**config.mk**
```make
export PLATFORM = ihp-sg13g2
export DESIGN_NAME = command_receiver
export DESIGN_NICKNAME = d
export VERILOG_FILES = /design/src/rtl/command_receiver_pkg.sv /design/src/rtl/uart_rx_byte.sv /design/src/rtl/command_receiver.sv
export SDC_FILE = /design/constraint.sdc
export NUM_CORES = 1
export LEC_CHECK = 0
export CAP_MARGIN = 20
export CORE_MARGIN = 20
export CORE_UTILIZATION = 38
export CTS_CLUSTER_SIZE = 4
export DETAILED_ROUTE_END_ITERATION = 8
export DONT_BUFFER_PORTS = 1
export SLEW_MARGIN = 0
export SYNTH_ARGS = -nofsm -noshare
export SYNTH_HDL_FRONTEND = slang
export SYNTH_HIERARCHICAL = 1
export SYNTH_SLANG_ARGS = --single-unit
```
**constraint.sdc**
```tcl
create_clock -name clock -period 1.7 [get_ports clock]
set_clock_uncertainty 0.2 [all_clocks]
set_input_delay 0.255 -clock clock [delete_from_list [all_inputs] [get_ports clock]]
set_output_delay 0.255 -clock clock [all_outputs]
set_load 0.02 [all_outputs]
```
**src/rtl/command_receiver_pkg.sv**
```systemverilog
// command_receiver_pkg
//   Shared definitions for the command receiver slice: state encodings for
//   the UART bit FSM, the command assembly FSM and the dispatch FSM, the
//   bit-period derivation, the reserved-bit mask for the address byte and
//   (with RX_PARITY_EN) the even-parity helper.
//   Optional feature macro: RX_PARITY_EN (8E1 framing instead of 8N1).
package command_receiver_pkg;

  typedef enum logic [2:0] {
    B_IDLE   = 3'd0,
    B_START  = 3'd1,
    B_DATA   = 3'd2,
    B_STOP   = 3'd3
`ifdef RX_PARITY_EN
    ,
    B_PARITY = 3'd4
`endif
  } bit_state_t;

  typedef enum logic {
    A_ADDR = 1'b0,
    A_REQ  = 1'b1
  } asm_state_t;

  typedef enum logic {
    D_IDLE = 1'b0,
    D_WAIT = 1'b1
  } disp_state_t;

  // Bits [7:5] of an address byte must be zero (sensor index is 0..31).
  localparam logic [7:0] ADDR_RSVD_MASK = 8'hE0;

  // Whole clock cycles per UART bit; callers must keep the result >= 4.
  function automatic int clks_per_bit(input int clock_freq, input int baud_rate);
    return clock_freq / baud_rate;
  endfunction

`ifdef RX_PARITY_EN
  // Parity bit value that makes the total count of ones even.
  function automatic logic even_parity(input logic [7:0] data);
    return ^data;
  endfunction
`endif

endpackage

```
**src/rtl/uart_rx_byte.sv**
```systemverilog
// uart_rx_byte
//   UART byte receiver: 2-flop synchronizer on rx, start-bit qualification at
//   mid-bit, 8 data bits LSB first, stop bit check. A bad stop bit drops the
//   byte, pulses byte_frame_error and waits for the line to return high.
//   Optional feature macro: RX_PARITY_EN adds an even parity bit after bit 7;
//   a parity mismatch is treated exactly like a bad stop bit.
// Ports:
//   clock, reset      system clock, synchronous active-high reset
//   rx                asynchronous serial line, idle high
//   byte_data         received byte, valid while byte_valid is high
//   byte_valid        one-cycle pulse, byte received correctly
//   byte_frame_error  one-cycle pulse, framing (or parity) error
//   line_idle         bit FSM is waiting for a start bit
module uart_rx_byte
  import command_receiver_pkg::*;
#(
  parameter int CLKS_PER_BIT = 16
) (
  input  logic       clock,
  input  logic       reset,
  input  logic       rx,
  output logic [7:0] byte_data,
  output logic       byte_valid,
  output logic       byte_frame_error,
  output logic       line_idle
);

  localparam int CNT_W = $clog2(CLKS_PER_BIT);
  localparam logic [CNT_W-1:0] HALF_LAST = CNT_W'(CLKS_PER_BIT / 2 - 1);
  localparam logic [CNT_W-1:0] FULL_LAST = CNT_W'(CLKS_PER_BIT - 1);
  localparam logic [CNT_W-1:0] CNT_ONE   = CNT_W'(1);

  logic             sync1_r;
  logic             sync2_r;
  logic             prev_r;
  bit_state_t       state_r;
  logic [CNT_W-1:0] cnt_r;
  logic [2:0]       bit_idx_r;
  logic [7:0]       shift_r;
  logic             wait_high_r;
  logic [7:0]       byte_data_r;
  logic             byte_valid_r;
  logic             frame_err_r;
  logic             stop_ok_s;
`ifdef RX_PARITY_EN
  logic             parity_bad_r;

  assign stop_ok_s = sync2_r && !parity_bad_r;
`else
  assign stop_ok_s = sync2_r;
`endif

  assign byte_data        = byte_data_r;
  assign byte_valid       = byte_valid_r;
  assign byte_frame_error = frame_err_r;
  assign line_idle        = (state_r == B_IDLE);

  // Synchronize rx and keep the previous synchronized value for edge detection.
  always_ff @(posedge clock) begin
    if (reset) begin
      sync1_r <= 1'b1;
      sync2_r <= 1'b1;
      prev_r  <= 1'b1;
    end else begin
      sync1_r <= rx;
      sync2_r <= sync1_r;
      prev_r  <= sync2_r;
    end
  end

  // Bit-level FSM: start qualification, data shifting, stop/parity checking.
  always_ff @(posedge clock) begin
    if (reset) begin
      state_r      <= B_IDLE;
      cnt_r        <= '0;
      bit_idx_r    <= 3'd0;
      shift_r      <= 8'h00;
      wait_high_r  <= 1'b0;
      byte_data_r  <= 8'h00;
      byte_valid_r <= 1'b0;
      frame_err_r  <= 1'b0;
`ifdef RX_PARITY_EN
      parity_bad_r <= 1'b0;
`endif
    end else begin
      byte_valid_r <= 1'b0;
      frame_err_r  <= 1'b0;
      case (state_r)
        B_IDLE: begin
          cnt_r <= '0;
          if (prev_r && !sync2_r) begin
            state_r <= B_START;
          end
        end
        B_START: begin
          // A low that does not last to mid-bit is a glitch, not a start bit.
          if (cnt_r == HALF_LAST) begin
            cnt_r     <= '0;
            bit_idx_r <= 3'd0;
            state_r   <= sync2_r ? B_IDLE : B_DATA;
          end else begin
            cnt_r <= cnt_r + CNT_ONE;
          end
        end
        B_DATA: begin
          if (cnt_r == FULL_LAST) begin
            cnt_r   <= '0;
            shift_r <= {sync2_r, shift_r[7:1]};
            if (bit_idx_r == 3'd7) begin
`ifdef RX_PARITY_EN
              state_r <= B_PARITY;
`else
              state_r <= B_STOP;
`endif
            end else begin
              bit_idx_r <= bit_idx_r + 3'd1;
            end
          end else begin
            cnt_r <= cnt_r + CNT_ONE;
          end
        end
`ifdef RX_PARITY_EN
        B_PARITY: begin
          if (cnt_r == FULL_LAST) begin
            cnt_r        <= '0;
            parity_bad_r <= (sync2_r != even_parity(shift_r));
            state_r      <= B_STOP;
          end else begin
            cnt_r <= cnt_r + CNT_ONE;
          end
        end
`endif
        B_STOP: begin
          if (wait_high_r) begin
            // After a framing error, do not hunt for a new start bit until
            // the line has gone back to idle.
            if (sync2_r) begin
              wait_high_r <= 1'b0;
              state_r     <= B_IDLE;
            end
          end else if (cnt_r == FULL_LAST) begin
            cnt_r <= '0;
            if (stop_ok_s) begin
              byte_data_r  <= shift_r;
              byte_valid_r <= 1'b1;
              state_r      <= B_IDLE;
            end else begin
              frame_err_r <= 1'b1;
              if (sync2_r) begin
                state_r <= B_IDLE;
              end else begin
                wait_high_r <= 1'b1;
              end
            end
          end else begin
            cnt_r <= cnt_r + CNT_ONE;
          end
        end
        default: begin
          state_r     <= B_IDLE;
          wait_high_r <= 1'b0;
        end
      endcase
    end
  end

endmodule

```
**src/rtl/command_receiver.sv**
```systemverilog
// command_receiver
//   Upstream stage of the sensor decoder facade. Receives UART bytes, pairs
//   them into (address, request) commands, buffers one pending command and
//   issues commands to the decoder one at a time, waiting for finished.
//   Optional feature macro: RX_PARITY_EN (8E1 framing, see uart_rx_byte).
// Ports:
//   clock, reset  system clock, synchronous active-high reset
//   rx            asynchronous UART serial line, idle high
//   finished      one-cycle pulse from decoder, current command done
//   enable        one-cycle pulse, request/address valid
//   request       request code of the issued command (held until next issue)
//   address       sensor index of the issued command (held until next issue)
//   frame_error   one-cycle pulse: bad stop/parity bit or reserved address bits
//   timeout       one-cycle pulse: request byte did not arrive in time
//   overrun       one-cycle pulse: command dropped, pending slot full
module command_receiver
  import command_receiver_pkg::*;
#(
  parameter int CLOCK_FREQ     = 50_000_000,
  parameter int BAUD_RATE      = 9600,
  parameter int TIMEOUT_CYCLES = 2_500_000
) (
  input  logic       clock,
  input  logic       reset,
  input  logic       rx,
  input  logic       finished,
  output logic       enable,
  output logic [7:0] request,
  output logic [4:0] address,
  output logic       frame_error,
  output logic       timeout,
  output logic       overrun
);

  localparam int CLKS_PER_BIT = clks_per_bit(CLOCK_FREQ, BAUD_RATE);
  localparam int TMO_W = $clog2(TIMEOUT_CYCLES + 1);
  localparam logic [TMO_W-1:0] TMO_LAST = TMO_W'(TIMEOUT_CYCLES - 1);
  localparam logic [TMO_W-1:0] TMO_ONE  = TMO_W'(1);

  logic [7:0]       byte_data_s;
  logic             byte_valid_s;
  logic             byte_frame_error_s;
  logic             line_idle_s;
  logic             addr_bad_s;
  logic             cmd_done_s;
  logic             drain_s;

  asm_state_t       asm_state_r;
  logic [4:0]       addr_r;
  logic [TMO_W-1:0] tmo_cnt_r;
  logic             slot_full_r;
  logic [7:0]       slot_req_r;
  logic [4:0]       slot_addr_r;
  disp_state_t      disp_state_r;
  logic             enable_r;
  logic [7:0]       request_r;
  logic [4:0]       address_r;
  logic             frame_error_r;
  logic             timeout_r;
  logic             overrun_r;

  uart_rx_byte #(
    .CLKS_PER_BIT(CLKS_PER_BIT)
  ) u_rx (
    .clock           (clock),
    .reset           (reset),
    .rx              (rx),
    .byte_data       (byte_data_s),
    .byte_valid      (byte_valid_s),
    .byte_frame_error(byte_frame_error_s),
    .line_idle       (line_idle_s)
  );

  assign addr_bad_s = (asm_state_r == A_ADDR) && byte_valid_s &&
                      ((byte_data_s & ADDR_RSVD_MASK) != 8'h00);
  assign cmd_done_s = (asm_state_r == A_REQ) && byte_valid_s;
  assign drain_s    = (disp_state_r == D_IDLE) && slot_full_r;

  assign enable      = enable_r;
  assign request     = request_r;
  assign address     = address_r;
  assign frame_error = frame_error_r;
  assign timeout     = timeout_r;
  assign overrun     = overrun_r;

  // Command assembly: address byte, then request byte within the timeout.
  always_ff @(posedge clock) begin
    if (reset) begin
      asm_state_r   <= A_ADDR;
      addr_r        <= 5'd0;
      tmo_cnt_r     <= '0;
      frame_error_r <= 1'b0;
      timeout_r     <= 1'b0;
    end else begin
      frame_error_r <= byte_frame_error_s || addr_bad_s;
      timeout_r     <= 1'b0;
      case (asm_state_r)
        A_ADDR: begin
          tmo_cnt_r <= '0;
          if (byte_valid_s && !addr_bad_s) begin
            addr_r      <= byte_data_s[4:0];
            asm_state_r <= A_REQ;
          end
        end
        A_REQ: begin
          if (byte_valid_s || byte_frame_error_s) begin
            asm_state_r <= A_ADDR;
          end else if (line_idle_s) begin
            // Only idle-line time counts; a byte in flight cannot time out.
            if (tmo_cnt_r == TMO_LAST) begin
              timeout_r   <= 1'b1;
              asm_state_r <= A_ADDR;
            end else begin
              tmo_cnt_r <= tmo_cnt_r + TMO_ONE;
            end
          end
        end
        default: begin
          asm_state_r <= A_ADDR;
        end
      endcase
    end
  end

  // One-deep pending slot; a drain in the same cycle makes room for a refill.
  always_ff @(posedge clock) begin
    if (reset) begin
      slot_full_r <= 1'b0;
      slot_req_r  <= 8'h00;
      slot_addr_r <= 5'd0;
      overrun_r   <= 1'b0;
    end else begin
      overrun_r <= 1'b0;
      if (cmd_done_s) begin
        if (slot_full_r && !drain_s) begin
          overrun_r <= 1'b1;
        end else begin
          slot_full_r <= 1'b1;
          slot_req_r  <= byte_data_s;
          slot_addr_r <= addr_r;
        end
      end else if (drain_s) begin
        slot_full_r <= 1'b0;
      end
    end
  end

  // Dispatch: issue one command, then hold off until the decoder finishes.
  always_ff @(posedge clock) begin
    if (reset) begin
      disp_state_r <= D_IDLE;
      enable_r     <= 1'b0;
      request_r    <= 8'h00;
      address_r    <= 5'd0;
    end else begin
      enable_r <= 1'b0;
      case (disp_state_r)
        D_IDLE: begin
          if (slot_full_r) begin
            enable_r     <= 1'b1;
            request_r    <= slot_req_r;
            address_r    <= slot_addr_r;
            disp_state_r <= D_WAIT;
          end
        end
        D_WAIT: begin
          if (finished) begin
            disp_state_r <= D_IDLE;
          end
        end
        default: begin
          disp_state_r <= D_IDLE;
        end
      endcase
    end
  end

endmodule

```
# Word-level counts from Yosys, hierarchy flattened
# Cells that the tools add are included.
[word_totals]
ff_bits = 101
out_inout_bits = 17
[classes]
mux = 41
add_sub_neg = 3
eq_ne = 18
n_reduce_logical = 32
n_bitwise = 8
[ops]
columns = ["cell", "count"]
rows = [
  ["two-way mux 22 bit", 3],
  ["one-hot mux 13 bit (4 select lines)", 1],
  ["one-hot mux 22 bit (2 select lines)", 1],
  ["two-way mux 13 bit", 3],
  ["two-way mux 3 bit", 11],
  ["adder 22 x 1 -> 22 bit (second input constant)", 1],
  ["equality test 22 bit (second input constant)", 1],
  ["two-way mux 1 bit", 16],
  ["adder 13 x 1 -> 13 bit (second input constant)", 1],
  ["equality test 13 x 12 -> 1 bit (second input constant)", 1],
  ["equality test 13 bit (second input constant)", 1],
  ["!= test 2 bit (second input constant)", 6],
  ["one-hot mux 3 bit (4 select lines)", 1],
  ["AND reduction 2 bit", 6],
  ["!= test 2 x 1 -> 1 bit (second input constant)", 4],
  ["NOT 1 bit", 8],
  ["AND reduction 4 bit", 2],
  ["nonzero test 8 bit", 1],
  ["OR reduction 4 bit", 2],
  ["logical AND 1 bit", 7],
  ["equality test 3 x 2 -> 1 bit (second input constant)", 2],
  ["one-hot mux 1 bit (2 select lines)", 3],
  ["one-hot mux 3 bit (2 select lines)", 1],
  ["AND reduction 5 bit", 1],
  ["13 further kinds", 18],
]

# Logic depth before layout (Yosys ltp)
# Gate-level depths: netlist of the first run.
[logic_depth]
word_depth = 7
ltp_mapped = 8
mapped_depth_nobuf = 6

# Hierarchy
# Netlist of the first run, hierarchy kept.
[modules_own_cells]
columns = ["module", "area_per_inst_um2", "n_inst", "cells_each", "seq_area_each_um2"]
rows = [
  ["command_receiver", 5053.1, 1, 280, 2939.3],
  ["uart_rx_byte", 3684.9, 1, 225, 1959.6],
]

# Worst setup path before layout of the first run
# No wires, ideal clock.
[synth_timing]
path_type = "register to register"
from = "register u_rx.state_r[1]"
to = "register tmo_cnt_r[13]"
synth_period_minus_slack_ns = 1.575
slack_ns = 0.125
setup_time_ns = 0.122
t_arrival_ns = 1.253
path_buffers = 2
stages_incl_launch_ff = 9
cell_sequence = "dfrbpq_1 -> buf_1 -> nor2_1 -> and2_1 -> and4_2 -> buf_8 -> nand4_1 -> xor2_1 -> nor2_1"
[synth_via]
elab_chain_cells = 3
[synth_rtl]
columns = ["item", "line", "rtl"]
rows = [
  ["from (decl)", "uart_rx_byte.sv:36", "bit_state_t state_r;"],
  ["from (signal assigned)", "uart_rx_byte.sv:100", "state_r <= sync2_r ? B_IDLE : B_DATA;"],
  ["logical NOT 3 bit", "uart_rx_byte.sv:56", "assign line_idle = (state_r == B_IDLE);"],
  ["via line_idle_s", "command_receiver.sv:43", "logic line_idle_s;"],
  ["!= test 2 bit (no source line)", "n/a", ""],
  ["AND reduction 3 bit (no source line)", "n/a", ""],
  ["to (signal assigned)", "command_receiver.sv:114", "tmo_cnt_r <= tmo_cnt_r + TMO_ONE;"],
  ["to (decl)", "command_receiver.sv:50", "logic [TMO_W-1:0] tmo_cnt_r;"],
]
# The timed path passes the listed nets, and every way through them passes these cells.
# A chain may end at the register's enable or synchronous reset.

# Worst setup path in the final report of the first run
[layout_timing]
from = "register u_rx.cnt_r[3]"
to = "register u_rx.bit_idx_r[2]"
[layout_via]
elab_chain_cells = 3
word_cells_on_any_way = 5
classes_between = "eq/ne (4); reduce/logical (1)"
[layout_rtl]
columns = ["item", "line", "rtl"]
rows = [
  ["from (decl)", "uart_rx_byte.sv:37", "logic [CNT_W-1:0] cnt_r;"],
  ["from (signal assigned)", "uart_rx_byte.sv:102", "cnt_r <= cnt_r + CNT_ONE;"],
  ["from (signal assigned)", "uart_rx_byte.sv:119", "cnt_r <= cnt_r + CNT_ONE;"],
  ["from (signal assigned)", "uart_rx_byte.sv:156", "cnt_r <= cnt_r + CNT_ONE;"],
  ["equality test 13 bit / equality test 13 x 12 -> 1 bit (equally long branches)", "uart_rx_byte.sv:106, uart_rx_byte.sv:97", ""],
  ["!= test 2 x 1 -> 1 bit (no source line)", "n/a", ""],
  ["AND reduction 4 bit (no source line) *", "n/a", ""],
  ["to (signal assigned)", "uart_rx_byte.sv:116", "bit_idx_r <= bit_idx_r + 3'd1;"],
  ["to (decl)", "uart_rx_byte.sv:38", "logic [2:0] bit_idx_r;"],
]
# Every way passes the cells marked *; elsewhere a longest branch is shown, timed or not.

==> results of run 1 <==
## final cells by class
cell class | count | area, µm²
Inverter | 6 | 32.7
Multi-Input combinational cell | 373 | 3540
Sequential cell | 100 | 4900
Tie cell | 100 | 726
Clock buffer | 17 | 749
Fill cell | 1273 | 11300
Clock inverter | 12 | 65.3
Timing Repair Buffer | 74 | 945
## cells in the mapped netlist, drive strengths merged
library cell and instances:
mux2 6, nor2b 14, a21oi 60, o21ai 12, tiehi 2, nand4 19
a21o 4, and3 4, a221oi 2, inv 6, and2 10, and4 4
xnor2 8, nor4 7, a22oi 4, nand3b 3, or2 3, nand2b 20
nand2 97, nand3 17, dlygate4sd2 1, nor2 46, buf 23, xor2 16
or3 8, nor3 9, dfrbpq 100
## routing by layer
layer / global-route usage / vias up / share of wire
Metal4: 0.000613 / 0 / 0.019
Metal2: 0.138 / 1612 / 0.57
Metal5: 0 / - / 0
Metal1: - / 2043 / -
Metal3: 0.0757 / 46 / 0.41
## final timing paths
kind                  from                 to  slack (ns)
max reg2reg  u_rx/cnt_r[3]  u_rx/bit_idx_r[2]        0.02
min reg2reg   u_rx/sync1_r     u_rx/stop_ok_s        0.08
min                  reset       tmo_cnt_r[4]        0.05
max          u_rx/cnt_r[3]  u_rx/bit_idx_r[2]        0.02
## per-stage QoR
stage / hold WS, ns / instance area, µm² / instances / total power, mW
finish: 0.0485 / 11000 / 682 / 5.41
global route: 0.0951 / 11000 / 682 / 5.55
CTS: 0.0822 / 10800 / 669 / 5.45
detailed placement: 0.0705 / 9350 / 599 / 3.29
global placement: 0.0706 / 9350 / 599 / 3.29
floorplan: 0.0665 / 9450 / 603 / 3.29
## power breakdown
| group | switching, mW | internal [mW] |
|---|---|---|
| Clock | 0.692 | 1.43 |
| Combinational | 0.0670 | 0.0283 |
| Sequential | 0.00576 | 3.19 |
## registers in the layout, indices dropped and copies added (netlist names), 2 cells and up
| register | cells |
|---|---|
| slot_req_r | 8 |
| slot_addr_r | 5 |
| tmo_cnt_r | 22 |
| request | 8 |
| u_rx/cnt_r | 13 |
| u_rx/shift_r | 8 |
| u_rx/byte_data | 8 |
| address | 5 |
| addr_r | 5 |
| u_rx/state_r | 2 |
| u_rx/bit_idx_r | 3 |
## cell families after synthesis
group,share of synthesized area
compound gates,0.0889
xor+xnor,0.0399
buf+inv,0.0336
flops,0.561
mux,0.0125
other cells,0.00166
simple gates,0.263
## worst max-delay path: stages, from the launching register on
cell,delay [ns]
dfrbpq_1,0.25
nand3_1,0.18
nor4_1,0.17
nand4_1,0.25
nand2_1,0.08
a21oi_1,0.07
dlygate4sd3_1,0.38
## repair_timing
action	in CTS	in global routing
setup endpoints to repair	0	15
gates resized for setup	0	7
setup buffers	0	9
hold buffers	41	0
hold endpoints to repair	75	0
==> qor.txt, run 1 <==
Outcome -> finished, violations left
Violated checks -> fanout limit
Metal3 wire len -> 5460 µm
Area leader, netlist -> dfrbpq_1
Gr usage total -> 0.0518
Pre-antenna DRT Iters -> 4
Flops & latches, synth -> 100
Max Cap Viol -> 0
Iteration-0 DRC Markers -> 144
Largest vdd supply drop -> 0.00625 V
H-tree level count -> 4
Worst Slack Setup Final -> 0.0190 ns
Num CTS Buffers -> 17
Routed Metal2 length -> 7720 µm
Arr. time, crit path -> 1.66 ns
Port Buf Inserts -> 0
Rel. slew slack -> 0.850
Die width -> 192 µm
Hold/Removal Path Class -> in2reg
Number of remaining DRC errors -> 0
Power Dens Cells -> 494 nW/µm²
RSZ-0062 raised after global routing -> true
Synth Area per Inst -> 17.3 µm²
Pre-CTS setup slack -> 0.134 ns
Largest net degree at the start of global routing -> 42
Hpwl dp -> 9020 µm
GR Overflow Total -> 0
Vias/cell -> 5.43
Core Util, Final -> 0.492
First-pass GRT wire length -> 22700 µm
Nets -> 676
Post-Synthesis Cell Area -> 8740 µm²
Share of the synthesized area in the top cell type -> 0.561
Core area -> 22300 µm²
Root buffer cell -> buf_8
Routed Antenna Nets -> 0
Initial core utilization -> 0.392
Cells on Worst Hold Path -> 2
FP Rows -> 39
Ant diodes -> 0
Setup-failing EPs final -> 0
Routed wl Metal4 -> 254 µm
DRT Wirelength -> 13400 µm
Worst skew pair latency -> 0.29 ns
Max-fanout violation count -> 1
DIE HEIGHT -> 192 µm
Number of global-route vias before repair -> 3835
Gpl congestion -> 0.466
Area of the die -> 36700 µm²
# IOs -> 21
Seq/Total Area, Yosys -> 0.561
Critical Path RT -> 1.68 ns
Crit path time final -> 1.68 ns
Critical path capture point type -> flop
Detail-routed net length per standard cell -> 19.7 µm
Pin slew with the least headroom to its limit -> 0.375 ns
Leak -> 768 nW
Detailed-route via count -> 3701
Most common cell after layout, fill and taps aside -> tiehi
Cells after Synth -> 505
Share of layout cells above drive strength 1 -> 0.0645
Most frequent cells in the layout -> tiehi (100), dfrbpq_1 (98), nand2_1 (93)
Tap cells -> 0
Pins Over Slew Limit -> 0
CP Max Fanout -> 5
Initial antenna violation count -> 0
Startpoint types -> flop
Syn. warnings -> 4
Distinct cells, synth -> 35
Clk sink count -> 100
CTS tree -> done
Fin crit share -> 0.989
Area grow syn2layout -> 25.4%
Final hold violations -> 0
WS Path Type -> reg2reg
TNS Setup -> 0 ns
Clock transition at path regs -> 0.03 ns
Area contributors post-synth -> dfrbpq_1 (56%), nand2_1 (7.7%), a21oi_1 (6.2%)
Max clock buf depth -> 2
Worst R2R Path Depth -> 6
Fmax -> 595 MHz
No activity file was read; power rests on OpenSTA's default activity.
==> inputs of run 2 (changes only) <==
--- a/config.mk
+++ b/config.mk
@@ -8,8 +8,9 @@
 export CAP_MARGIN = 20
 export CORE_MARGIN = 20
-export CORE_UTILIZATION = 38
+export CORE_UTILIZATION = 62
 export CTS_CLUSTER_SIZE = 4
 export DETAILED_ROUTE_END_ITERATION = 8
 export DONT_BUFFER_PORTS = 1
+export PLACE_DENSITY = 0.82
 export SLEW_MARGIN = 0
 export SYNTH_ARGS = -nofsm -noshare
==> constraint.sdc (replaced) <==
create_clock -name clock -period 1.76 [get_ports clock]
set_clock_uncertainty 0.2 [all_clocks]
set_input_delay 0 -clock clock [delete_from_list [all_inputs] [get_ports clock]]
set_output_delay 0 -clock clock [all_outputs]
set_load 0.02 [all_outputs]
==> qor.txt, run 2 (same netlist as run 1, synthesis figures left out) <==
Total power -> 4.48 mW
WS Path Type -> reg2reg
Power Dens Cells -> 411 nW/µm²
Fin crit share -> 0.968
Largest net degree at the start of global routing -> 62
Gr usage total -> 0.0875
Nets -> 700
Max reg flops -> 22
Pin slew with the least headroom to its limit -> 0.342 ns
Register area -> 4910 µm²
Cell area after layout -> 10900 µm²
Pre-CTS setup slack -> 0.168 ns
Hold/Removal Path Class -> in2reg
First-pass GRT wire length -> 26000 µm
Fmax -> 587 MHz
Gpl congestion -> 0.495
Max-fanout violation count -> 1
Num CTS Buffers -> 17
Root buffer cell -> buf_4
Routed Antenna Nets -> 0
Max clock buf depth -> 2
Most common cell after layout, fill and taps aside -> tiehi
Initial core utilization -> 0.653
FP Rows -> 30
Post-Layout Cell Count -> 706
Footprint of the multi-input gates -> 3560 µm²
Final hold violations -> 0
CTS tree -> done
TNS Setup -> 0 ns
Share of layout cells above drive strength 1 -> 0.0666
Core Util, Final -> 0.816
DIE HEIGHT -> 159 µm
Placed Instance Area -> 9330 µm²
Setup-failing EPs final -> 0
Ant diodes -> 0
Vias/cell -> 6.10
Worst skew pair latency -> 0.34 ns
DRT Wirelength -> 17300 µm
H-tree level count -> 4
Biggest registers after layout -> tmo_cnt_r: 22 flops, u_rx/cnt_r: 13 flops
Tap cells -> 0
Clock transition at path regs -> 0.04 ns
Outcome -> finished, violations left
Max Cap Viol -> 0
Die width -> 159 µm
Detailed-route via count -> 4306
Post-Place Cells -> 598
Layout fillers -> 467
Clk sink count -> 100
Violated checks -> fanout limit
# IOs -> 21
Initial antenna violation count -> 0
Iteration-0 DRC Markers -> 356
Hpwl dp -> 9020 µm
Startpoint types -> flop
Largest vdd supply drop -> 0.00388 V
GR Overflow Total -> 0
Critical path capture point type -> flop
Number of remaining DRC errors -> 0
Worst Slack Setup Final -> 0.0568 ns
Arr. time, crit path -> 1.73 ns
Most frequent cells in the layout -> tiehi (100), dfrbpq_1 (96), nand2_1 (91)
Number of global-route vias before repair -> 4047
Pre-antenna DRT Iters -> 4
Area of the die -> 25200 µm²
Minimum hold slack -> 0.0256 ns
CP Max Fanout -> 6
Core area -> 13400 µm²
Leak -> 230 nW
Area grow syn2layout -> 25.0%
Rel. slew slack -> 0.864
Crit path time final -> 1.70 ns
Largest reg by FF count -> tmo_cnt_r
Detail-routed net length per standard cell -> 24.5 µm
R2r setup slk -> 0.06 ns
Port Buf Inserts -> 0
Critical Path RT -> 1.79 ns
Pins Over Slew Limit -> 0
==> run 2: changes by cell type in the layout (fill, tap and decap cells not counted), moves of 2 or more <==
cell	change
buf_1	+10
dfrbpq_1	-2
buf_8	+14
nand2b_1	-2
dfrbpq_2	+2
dlygate4sd3_1	+17
nand2b_2	+2
nand2_1	-2
nand2_2	+2
buf_16	-16
==> run 2: timing repair <==
action | 4_1_cts | 5_1_grt
setup buffers | 0 | 12
gates resized for setup | 0 | 10
hold buffers | 58 | 0
endpoints found under the hold margin | 93 | 0
setup endpoints to repair | 0 | 21
==> run 2: layer usage <==
| layer | up-vias | track usage | wire length [µm] |
|---|---|---|---|
| Metal5 | - | 0 | 0 |
| Metal4 | 0 | 0.00179 | 1240 |
| Metal3 | 206 | 0.112 | 6420 |
| Metal2 | 2008 | 0.254 | 9660 |
| Metal1 | 2092 | - | - |
==> run 2: path summary, 6_finish.rpt <==
path | start | end | depth (start not counted)
setup / recovery | u_rx/byte_valid | slot_addr_r[3] | 6
hold / removal | reset | u_rx/cnt_r[9] | 3
setup reg to reg | u_rx/byte_valid | slot_addr_r[3] | 6
hold reg to reg | u_rx/bit_idx_r[2] | u_rx/bit_idx_r[2] | 2
==> run 2: cell type report <==
class / count / share of cell area
Inverter: 6 / 0.00299
Clock buffer: 17 / 0.0359
Sequential cell: 100 / 0.449
Tie cell: 100 / 0.0665
Clock inverter: 12 / 0.00598
Multi-Input combinational cell: 373 / 0.326
Timing Repair Buffer: 98 / 0.114
==> run 2: power breakdown <==
| group | internal (mW) | switching (mW) | total (mW) |
|---|---|---|---|
| logic | 0.0349 | 0.0777 | 0.113 |
| clock network | 0.707 | 0.585 | 1.29 |
| registers | 3.07 | 0.00638 | 3.08 |
==> run 2: worst max-delay path: stages (launching register included) <==
cell and delay [ns]:
dfrbpq_2 0.20, nand2_2 0.09, nand2b_2 0.18, nand2_1 0.09
a21oi_1 0.07, dlygate4sd3_1 0.38, dlygate4sd3_1 0.38
==> inputs of run 3 (changes only) <==
ABC_AREA = 1   (was unset)
CORE_MARGIN = 24   (was 20)
CORE_UTILIZATION = 63   (was 62)
CTS_BUF_LIST = sg13g2_buf_8   (was unset)
PLACE_DENSITY = 0.83   (was 0.82)
==> qor.txt, run 3 <==
Pre-antenna DRT Iters -> 4
Post-Synthesis Cell Area -> 8870 µm²
Cells after Synth -> 580
Detail-routed net length per standard cell -> 18.9 µm
Vias/cell -> 5.60
Hold EP -> enable
Cell area after layout -> 10300 µm²
Pin slew with the least headroom to its limit -> 0.289 ns
Leak -> 242 nW
Synth Area per Inst -> 15.3 µm²
Hold/Removal Path Class -> in2reg
RR Endpoint -> tmo_cnt_r[18]
Pins Over Slew Limit -> 0
Root buffer cell -> buf_8
Top Family by Delay on Critical Path -> simple AND/OR/NAND/NOR gates
Fin crit share -> 0.976
Gpl congestion -> 0.499
Post-synth top cells -> dfrbpq_1 (100), inv_1 (76), nand2_1 (75)
Area of the die -> 27800 µm²
Nets -> 731
Largest net degree at the start of global routing -> 27
Num CTS Buffers -> 17
WS Path Type -> reg2reg
Ant diodes -> 0
Number of global-route vias before repair -> 3957
Layout fillers -> 578
RSZ-0062 raised after global routing -> true
Worst skew pair latency -> 0.23 ns
FP Rows -> 30
Detailed-route via count -> 4129
Initial core utilization -> 0.659
Initial antenna violation count -> 0
Critical path capture point type -> flop
Predominant post-synthesis flop cell -> dfrbpq_1
CP peak stage delay -> 0.22 ns
CP Cell Sequence -> nand2_2 > nor3_2 > nand3_1 > nor3_2 > nand4_1 > buf_2 > nor3_2 > nand2_1 > inv_2 > nor2_1 > nor3_2
R2r setup slk -> 0.04 ns
Violated checks -> fanout limit
Placed Instance Area -> 9630 µm²
GR Overflow Total -> 0
Rel. slew slack -> 0.885
Distinct cells, synth -> 31
Outcome -> finished, violations left
Power Dens Cells -> 463 nW/µm²
Most frequent cells in the layout -> tiehi (100), dfrbpq_1 (95), inv_1 (84)
Worst R2R Path Depth -> 11
H-tree level count -> 4
Crit path buf inv count -> 2
Max reg flops -> 22
Fmax -> 582 MHz
Core area -> 13400 µm²
Iteration-0 DRC Markers -> 254
CTS tree -> done
Area leader, netlist -> dfrbpq_1
Die width -> 167 µm
Arr. time, crit path -> 1.62 ns
Hold Startpoint -> reset
Max-fanout violation count -> 1
Startpoint types -> flop
Setup-failing EPs final -> 0
Most frequent cell on the critical path -> nor3_2
Share of the synthesized area in the top cell type -> 0.553
First-pass GRT wire length -> 23100 µm
Area grow syn2layout -> 16.6%
Clock transition at path regs -> 0.03 ns
DIE HEIGHT -> 167 µm
Max clock buf depth -> 2
TNS Setup -> 0 ns
Clk sink count -> 100
Port Buf Inserts -> 0
Gr usage total -> 0.0687
Biggest registers after layout -> tmo_cnt_r: 22 flops, u_rx/cnt_r: 13 flops
Area contributors post-synth -> dfrbpq_1 (55%), a21oi_1 (6.3%), nand2_1 (6.1%)
Final hold violations -> 0
Most common cell after layout, fill and taps aside -> tiehi
Cells on Worst Hold Path -> 2
Tap cells -> 0
Core Util, Final -> 0.769
Seq/Total Area, Yosys -> 0.553
Flops & latches, synth -> 100
Critical Path RT -> 1.67 ns
Most common cell in the synthesized netlist -> dfrbpq_1
Crit path time final -> 1.72 ns
Syn. warnings -> 4
CP Max Fanout -> 4
DRT Wirelength -> 13900 µm
Share of layout cells above drive strength 1 -> 0.0882
Hpwl dp -> 10300 µm
Routed Antenna Nets -> 0
Number of remaining DRC errors -> 0
Largest vdd supply drop -> 0.00505 V
Max Cap Viol -> 0
# IOs -> 21
CP max-delay cell -> dfrbpq_1
Largest reg by FF count -> tmo_cnt_r
Reg2reg start -> tmo_cnt_r[6]
[run 3: worst max-delay path by stage]
stage	depth (start not counted)	slack (ns)	from	to
after floorplan	13	0.10	u_rx/state_r[1]	tmo_cnt_r[20]
after global placement	13	0.08	u_rx/state_r[0]	tmo_cnt_r[20]
after detailed placement	13	-0.01	u_rx/state_r[0]	tmo_cnt_r[20]
after CTS	14	0.06	u_rx/state_r[0]	tmo_cnt_r[18]
after global routing	11	-0.10	tmo_cnt_r[2]	tmo_cnt_r[21]
final	11	0.04	tmo_cnt_r[6]	tmo_cnt_r[18]
[run 3: worst register-to-register path, stage by stage (launching register included)]
cell,delay [ns]
dfrbpq_1,0.22
nand2_2,0.07
nor3_2,0.11
nand3_1,0.13
nor3_2,0.16
nand4_1,0.17
buf_2,0.13
nor3_2,0.14
nand2_1,0.10
inv_2,0.05
nor2_1,0.04
nor3_2,0.06
[run 3: logic make-up (layout without fill, tap and decap cells)]
group / after synthesis / after routing / share of synthesized area
buf+inv: 97 / 156 / 0.0669
simple gates: 267 / 267 / 0.258
xor+xnor: 2 / 2 / 0.00327
other cells: 2 / 100 / 0.00164
flops: 100 / 100 / 0.553
compound gates: 112 / 112 / 0.117
[run 3: metal layers]
metal / routed length [µm] / global-route usage / up-vias
Metal1: - / - / 2188
Metal2: 7520 / 0.180 / 1804
Metal3: 5740 / 0.103 / 133
Metal4: 631 / 0.000798 / 4
Metal5: 31 / 0 / -
[run 3: metrics by stage]
stage,hold WS (ns),setup slack [ns],cells,power (mW)
global placement,-0.125,0.0828,689,3.47
global route,0.0112,-0.100,737,4.95
finish,0.0278,0.0420,737,4.78
floorplan,-0.147,0.105,678,3.40
detailed placement,-0.124,-0.0119,689,3.48
CTS,0.0231,0.0567,724,4.77
[run 3: power by group]
part,switching [mW],internal [mW],total [mW]
logic,0.247,0.130,0.377
registers,0.0112,3.11,3.12
clock network,0.559,0.725,1.28
[run 3: final cells by class]
type | instances | area (µm²) | share of cell area
Sequential cell | 100 | 4910 | 0.475
Multi-Input combinational cell | 381 | 3410 | 0.330
Tie cell | 100 | 726 | 0.0702
Inverter | 79 | 443 | 0.0428
Clock buffer | 17 | 401 | 0.0388
Timing Repair Buffer | 48 | 379 | 0.0367
Clock inverter | 12 | 65.3 | 0.00632
[run 3: what timing repair did]
item	4_1_cts	5_1_grt
setup buffers	3	9
endpoints found under the hold margin	68	0
pin swaps	3	13
hold buffers	3	0
gates resized for setup	2	18
setup endpoints to repair	3	10
